<file path="src/rtl/switch_seq_pkg.sv">
// Shared types and byte encoding for the switch sequencer.
// Command byte layout: {2-bit command code, 6-bit payload}.
package switch_seq_pkg;

    // Sequencer FSM states
    typedef enum logic [2:0] {
        StIdle,
        StCfgW,
        StCfgR,
        StStart,
        StWait,
        StResp
    } seq_state_e;

    // 2-bit command codes in the top bits of every tile command byte
    typedef enum logic [1:0] {
        CmdCfgWeight = 2'b00,
        CmdCfgRoute  = 2'b01,
        CmdStart     = 2'b10,
        CmdEnd       = 2'b11
    } cmd_code_e;

    localparam logic [7:0] EndByte = 8'hC0;

    // Job fields latched on acceptance
    typedef struct packed {
        logic [3:0] weight;
        logic       route;
        logic       offset;
        logic       op;
        logic [5:0] operand;
    } job_t;

    function automatic logic [7:0] cmd_byte(cmd_code_e code, logic [5:0] payload);
        return {code, payload};
    endfunction

endpackage

</file>
<file path="src/rtl/switch_sequencer.sv">
// Switch sequencer: turns host jobs into a WEIGHT / [ROUTE] / START command
// byte sequence for a tile switch and, for compute jobs, samples the tile
// result RESULT_WAIT cycles after the START byte.
// Optional feature: define SWITCH_SEQ_JOB_CNT_EN to add the 8-bit job_count output.
module switch_sequencer
    import switch_seq_pkg::*;
#(
    parameter int unsigned RESULT_WAIT = 2
) (
    input  logic       clk,
    input  logic       rst,
    input  logic       job_valid,
    output logic       job_ready,
    input  logic [3:0] job_weight,
    input  logic       job_route,
    input  logic       job_offset,
    input  logic       job_op,
    input  logic [5:0] job_operand,
    output logic [7:0] tile_cmd_out,
    input  logic [7:0] tile_rsp_in,
    output logic       res_valid,
    input  logic       res_ready,
    output logic [7:0] res_data
`ifdef SWITCH_SEQ_JOB_CNT_EN
    ,
    output logic [7:0] job_count
`endif
);

    localparam logic [3:0] WaitLoad = 4'(RESULT_WAIT - 1);

    seq_state_e state_q, state_d;
    logic [3:0] cnt_q, cnt_d;
    job_t       job_q, job_d;
    logic [7:0] res_data_q;
    logic       capture;
    logic       res_done;
    logic       route_done;

    // State, counter, latched job and captured result registers
    always_ff @(posedge clk or posedge rst) begin
        if (rst) begin
            state_q    <= StIdle;
            cnt_q      <= '0;
            job_q      <= '0;
            res_data_q <= '0;
        end else begin
            state_q <= state_d;
            cnt_q   <= cnt_d;
            job_q   <= job_d;
            if (capture) begin
                res_data_q <= tile_rsp_in;
            end
        end
    end

    // Next-state logic and per-state outputs
    always_comb begin
        state_d      = state_q;
        cnt_d        = cnt_q;
        job_d        = job_q;
        job_ready    = 1'b0;
        res_valid    = 1'b0;
        tile_cmd_out = EndByte;
        capture      = 1'b0;
        res_done     = 1'b0;
        route_done   = 1'b0;

        unique case (state_q)
            StIdle: begin
                job_ready = 1'b1;
                if (job_valid) begin
                    job_d.weight  = job_weight;
                    job_d.route   = job_route;
                    job_d.offset  = job_offset;
                    job_d.op      = job_op;
                    job_d.operand = job_operand;
                    state_d       = StCfgW;
                end
            end
            StCfgW: begin
                tile_cmd_out = cmd_byte(CmdCfgWeight, {2'b00, job_q.weight});
                state_d      = job_q.route ? StCfgR : StStart;
            end
            StCfgR: begin
                tile_cmd_out = cmd_byte(CmdCfgRoute, {1'b0, job_q.offset, 3'b000, job_q.op});
                state_d      = StStart;
            end
            StStart: begin
                tile_cmd_out = cmd_byte(CmdStart, job_q.operand);
                if (job_q.route) begin
                    route_done = 1'b1;
                    state_d    = StIdle;
                end else begin
                    cnt_d   = WaitLoad;
                    state_d = StWait;
                end
            end
            StWait: begin
                if (cnt_q == 4'd0) begin
                    capture = 1'b1;
                    state_d = StResp;
                end else begin
                    cnt_d = cnt_q - 4'd1;
                end
            end
            StResp: begin
                res_valid = 1'b1;
                if (res_ready) begin
                    res_done = 1'b1;
                    state_d  = StIdle;
                end
            end
            default: state_d = StIdle;
        endcase
    end

    assign res_data = res_data_q;

`ifdef SWITCH_SEQ_JOB_CNT_EN
    logic [7:0] job_count_q;

    // Completed-job counter: result transfers plus route jobs leaving START
    always_ff @(posedge clk or posedge rst) begin
        if (rst) begin
            job_count_q <= '0;
        end else if (res_done || route_done) begin
            job_count_q <= job_count_q + 8'd1;
        end
    end

    assign job_count = job_count_q;
`else
    logic unused_done;
    assign unused_done = res_done ^ route_done;
`endif

endmodule

</file>
<file path="config.mk">
export PLATFORM = ihp-sg13g2
export DESIGN_NAME = switch_sequencer
export DESIGN_NICKNAME = d
export VERILOG_FILES = /design/src/rtl/switch_seq_pkg.sv /design/src/rtl/switch_sequencer.sv
export SDC_FILE = /design/constraint.sdc
export NUM_CORES = 1
export LEC_CHECK = 0
export BUFFER_PORTS_ARGS = -buffer_cell sg13g2_buf_1
export CORE_MARGIN = 20
export CORE_UTILIZATION = 55
export DETAILED_ROUTE_END_ITERATION = 6
export MAX_ROUTING_LAYER = Metal4
export PLACE_DENSITY = 0.95
export SLEW_MARGIN = 5
export SYNTH_ARGS = -nofsm -noshare
export SYNTH_HDL_FRONTEND = slang
export SYNTH_SLANG_ARGS = --single-unit
</file>
<file path="constraint.sdc">
create_clock -name clk -period 1.7 [get_ports clk]
set_input_delay 0.17 -clock clk [delete_from_list [all_inputs] [get_ports clk]]
set_output_delay 0.17 -clock clk [all_outputs]
set_load 0.02 [all_outputs]
</file>
Word-level counts from Yosys, hierarchy flattened
Index checks and enable logic that the tools add are counted.
{ "word_totals": {"input_bits": 25, "out_inout_bits": 18, "word_cells": 39, "register_bits": 28} }
{ "op_classes": {"n_eq_ne": 10, "n_mux": 14, "addsub": 1, "n_reduce_logical": 6} }
{ "ops": {"columns": ["op", "count"], "rows": [
  ["$pmux W8 S3", 1],
  ["$pmux W3 S6", 1],
  ["$mux W3", 4],
  ["$ne A2 B2 Y1 const B", 5],
  ["$mux W4", 2],
  ["$pmux W4 S2", 1],
  ["$eq A3 B2 Y1 const B", 2],
  ["$eq A3 B3 Y1 const B", 2],
  ["$reduce_and A3 Y1", 2],
  ["$mux W1", 5],
  ["$logic_not A4 Y1", 1],
  ["$sub A4 B1 Y4 const B", 1],
  ["$eq A3 B1 Y1 const B", 1],
  ["$logic_not A3 Y1", 1],
  ["$reduce_and A2 Y1", 1],
  ["$reduce_bool A2 Y1", 1]
]} }

Logic depth before layout (Yosys ltp)
{ "depth": {"ltp_word": 3, "ltp_mapped": 6, "ltp_nobuf": 4} }

Worst setup path after synthesis
Ideal clock, no wire load.
{ "synth_path": {"path_type": "flip-flop to flip-flop", "startpoint": "register state_q[2]", "endpoint": "register job_q[8] (netlist bit)", "required_time_ps": 1582, "period_less_slack_ps": 928, "setup_slack_ps": 772, "n_path_buf": 1, "arrival_time_ps": 810, "path_stages_with_launch": 5, "setup_ps": 118, "cell_sequence": "dfrbpq_1 -> nor3_2 -> nand2_2 -> buf_4 -> mux2_1"} }
{ "synth_between": {"elab_chain_len": 2} }
{ "synth_rtl": {"columns": ["element", "line_no", "rtl"], "rows": [
  ["start, declared", "switch_sequencer.sv:32", "seq_state_e state_q, state_d;"],
  ["start signal, assigned", "switch_sequencer.sv:43", "state_q <= StIdle;"],
  ["start signal, assigned", "switch_sequencer.sv:48", "state_q <= state_d;"],
  ["$logic_not A3 Y1", "switch_sequencer.sv:69", "unique case (state_q)"],
  ["$reduce_and A2 Y1 (no line)", null, null],
  ["end signal, assigned", "switch_sequencer.sv:50", "job_q <= job_d;"],
  ["end, declared", "switch_sequencer.sv:34", "job_t job_q, job_d;"]
]} }
No other way between the ends.
A chain may end at the register's enable or synchronous reset.

Final worst setup path
{ "layout_path": {"startpoint": "register state_q[0]", "endpoint": "output tile_cmd_out[2]"} }
{ "layout_between": {"elab_chain_len": 2} }
{ "layout_rtl": {"columns": ["element", "line_no", "rtl"], "rows": [
  ["$eq A3 B2 Y1 / $eq A3 B1 Y1 (equally long branches)", "switch_sequencer.sv:69", null],
  ["$pmux W8 S3 (*)", "switch_sequencer.sv:69", null],
  ["end, declared", "switch_sequencer.sv:19", "output logic [7:0] tile_cmd_out,"]
]} }
Every way passes the cells marked *; elsewhere a longest branch is shown, timed or not.

==> results.md <==
Worst setup path:
- The worst register-to-register path ends at res_data[6].
- The required arrival time at the worst endpoint is 1.53 ns.
- The critical path goes through buf_1 -> nand2b_1 -> a21oi_1 -> buf_1.
- Data on the critical path arrives at its endpoint at ~1.1 ns.
- The slowest stage of the critical path is the sg13g2_dfrbpq_1 cell.
- The capture point of the worst path is tile_cmd_out[2].
- For the worst flop-to-flop path, the logic depth is 5.
- The worst register-to-register path begins at state_q[1].
- The worst setup path is captured at a primary output.
- The maximum fanout along the worst path is 7.
- The slack of the worst reg-to-reg path is roughly 0.5 ns.
- The largest incremental delay on the critical path is ~0.28 ns.
- The launch point of the critical path is state_q[0].
- The critical setup path kind is reg2out.
- The most frequent cell on the critical path is sg13g2_buf_1.
- STA classifies the critical path startpoint as a flip-flop.

Routing:
- The detailed router put a total of about 2400 um of wire on Metal2.
- The highest signal layer in the routed design is Metal4.
- The number of antenna-violating nets in the routed design is 0.
- The wire length on Metal4 is 137 um.
- Wire segments on Metal3 add up to roughly 2000 um in the final route.
- The detail-routed net length per standard cell is approximately 28 um.
- The number of violations reported at the end of detailed-routing iteration 0 is 64.
- In the routed layout, each cell is associated on average with a via count of roughly 6.2.
- The number of iterations in the first detailed-routing pass is 4.
- The number of design rule violations left after detail routing is 0.
- The number of vias in the routed layout is 992.
- Summed over all layers, the routed wires come to ~4600 um.

GRT:
- Summed over all layers, the global routing overflow is 0.
- The largest net degree at the start of global routing is 9.
- The number of global-route vias before repair was about 1,000.
- The number of antenna violations at the first check in global routing came to 0.
- The first global-routing pass estimated 7070 um of wire.
- Global routing used under 10% of the available tracks across all layers.

Run:
- Max-cap violations in this run came to 0.

Synth:
- The synthesized instance count is roughly 110.
- The total of warnings raised by yosys is 1.
- The synthesized area per cell is 21.59 um2.
- Ranked by total cell area, the synthesized netlist is headed by sg13g2_dfrbpq_1 57%, sg13g2_mux2_1 18%, sg13g2_nand3_1 2.6%.
- The share of the yosys chip area belonging to registers is ~57%.
- The netlist area before placement is 0.002397 mm2.
- The number of nets produced by synthesis is approximately 140.
- The number of distinct library cells after synthesis is 29.
- The share of synthesized area in the top cell type comes to a little under three fifths.
- The most area-hungry cell type in the Yosys netlist is sg13g2_dfrbpq_1.
- Counting flops and latches in the post-synthesis netlist gives 28.

Run status:
- The run finished with clean final reports.

Clock tree:
- TritonCTS built the clock tree.
- After clock tree synthesis, the flow added hold-fix buffers numbering 0.
- The H-tree depth reported by CTS is 2.
- The number of post-CTS setup repair buffers is 0.
- The cell at the root of the clock tree is sg13g2_buf_2.
- In this run, post-CTS repair resized a total of 0 instances.
- Clock-pin slew was measured on the worst setup and hold paths at around 0.080 ns.
- Counting along the longest clock path gives a buffer depth of 2.
- The total number of clock tree sinks is 28.
- Clock latency on the worst-skew pair, taken at its later pin, is between 0.2 and 0.25 ns.
- The number of clock buffers added by TritonCTS is 5.

Power:
- In this run the static leakage power is 94.01 nW.
- For this design the ratio of total power to cell area is just over 900 mW/mm2.
- VDD sags by at most slightly above 4 mV.

Layout:
- The multi-input combinational cells in the finished layout cover a total of roughly 930 um2.
- In the final design database the tool counted 188 nets.
- The cell area after layout is around 0.0027 mm2.
- The number of inserted filler cells in the final layout is between 150 and 200.
- The number of antenna diodes in the final layout is 0.
- Leaving out fill and tap cells, the most frequent cell in the layout is sg13g2_buf_1.
- The area occupied by registers is between 0.001 and 0.0015 mm2.
- The area overhead of the layout relative to synthesis is 13.78%.
- In the layout the commonest cells are 50 x sg13g2_buf_1, 28 x sg13g2_dfrbpq_1, 24 x sg13g2_mux2_1.
- Of the cells placed in the final design, the portion with a size suffix greater than 1 is between 6 and 7%.

Timing:
- Static timing analysis puts the maximum clock frequency at around 0.76 GHz.
- The number of max-fanout violations in the final report is 0.
- The headroom to the max-slew limit is a little over 90%.
- The minimum setup slack in the final design is 0.3911 ns.
- Setup repair after global routing left no endpoint under its margin.
- The number of pins exceeding their max-slew limit in the final report is 0.
- The final hold violation count is 0.
- The share of the clock period used by the worst path is 76.99%.
- Subtracting the final worst setup slack from the clock period gives ~1.3 ns.
- Clock skew on the completed layout was measured at about 0.009 ns.
- The measured slew at the worst slew-check pin is roughly 0.24 ns.
- Summed over all failing endpoints, the final setup total negative slack is 0 ns.
- Setup violations remaining at the end of the flow were counted as 0.

Floorplanning:
- The die width is approximately 110 um.
- Pin placement for this block handled 43 I/O pins.
- The total die area is ~0.011 mm2.
- The core area is roughly 0.004 mm2.
- The design received a total of 0 well taps at floorplan.
- Once the floorplan was initialized, standard cells occupied 60.26% of the core.
- The y dimension of the die is 106.0 um.
- The number of cell rows is 16.

Placement:
- The total placed instance area is 0.002682 mm2.
- The worst setup slack before clock tree synthesis is around 0.55 ns.
- Port buffering added 42 buffers.
- Routability-driven placement finished with a final weighted congestion of 0.6562.
- The post-detailed-placement half-perimeter wirelength is roughly 3700 um.

Hold path:
- In this run the worst hold path is classified as in2reg.
[state kept, by name (all words and copies together) (netlist names)]
| signal | count |
|---|---|
| cnt_q | 4 |
| res_data | 8 |
| job_q | 13 |
| state_q | 3 |
[worst min path at each step]
stage / to / cells past startpoint / slack, ns / start
floorplan: cnt_q[3] / 1 / 0.28 / cnt_q[3]
global placement: cnt_q[3] / 1 / 0.30 / cnt_q[3]
detailed placement: cnt_q[3] / 1 / 0.30 / cnt_q[3]
CTS: job_q[7] / 2 / 0.14 / job_offset
global route: job_q[8] / 2 / 0.12 / job_route
finish: job_q[8] / 2 / 0.14 / job_route
[metal layers]
metal,vias to the layer above,global-route usage [%]
Metal5,-,-
Metal3,24,8.920
Metal4,0,0
Metal2,459,15.82
Metal1,509,-
[where the power goes]
group | switching [mW] | internal [mW]
registers | 0.119 | 1.30
clock network | 0.127 | 0.0593
logic | 0.470 | 0.409
total | 0.716 | 1.77
[kinds of logic after synthesis]
kind of cell	share of synthesized area, %
multiplexers	18.17
AND/OR/NAND/NOR	17.34
flip-flops	57.23
AO/OA/AOI/OAI	2.724
buffers and inverters	3.936
XOR/XNOR	0.6056
[synthesized netlist by cell type]
cell type	n
sg13g2_nor3_1	2
sg13g2_nand2_1	6
sg13g2_a21oi_1	4
sg13g2_nand3_1	7
sg13g2_nor2_1	6
sg13g2_nor4_2	1
sg13g2_xor2_1	1
sg13g2_nor2b_1	3
sg13g2_nand2b_1	4
sg13g2_or4_1	1
sg13g2_inv_1	3
sg13g2_a22oi_1	1
sg13g2_mux2_1	24
sg13g2_buf_2	1
sg13g2_nand3b_1	1
sg13g2_and3_1	1
sg13g2_nand4_1	1
sg13g2_o21ai_1	2
sg13g2_nand2b_2	1
sg13g2_nand2_2	1
sg13g2_or2_1	2
sg13g2_dfrbpq_1	28
sg13g2_nor3_2	1
sg13g2_or3_1	1
sg13g2_buf_1	1
sg13g2_buf_8	2
sg13g2_and2_1	3
sg13g2_buf_4	1
sg13g2_nor2_2	1
[layout make-up]
class	instances	share of cell area [%]
Clock buffer	5	1.663
Inverter	3	0.5988
Multi-Input combinational cell	75	34.13
Sequential cell	28	50.30
Timing Repair Buffer	50	13.31
[worst max-delay path, delay by kind of cell, from the launching register on]
family,cells,cell delay (ns)
flip-flops,1,0.28
AND/OR/NAND/NOR,1,0.20
buffers and inverters,2,0.33
AO/OA/AOI/OAI,1,0.11
[metrics by stage]
stage                     util, %  total power [mW]  cells  hold WS (ns)
after floorplan                 -             2.072    111        0.2807
after global placement      67.43             2.263    156        0.3015
after detailed placement    67.43             2.313    156        0.3040
after CTS                   68.57             2.494    161        0.1379
after global routing        68.57             2.611    161        0.1234
final                       68.57             2.481    161        0.1374
(Power assumes the default switching activity.)
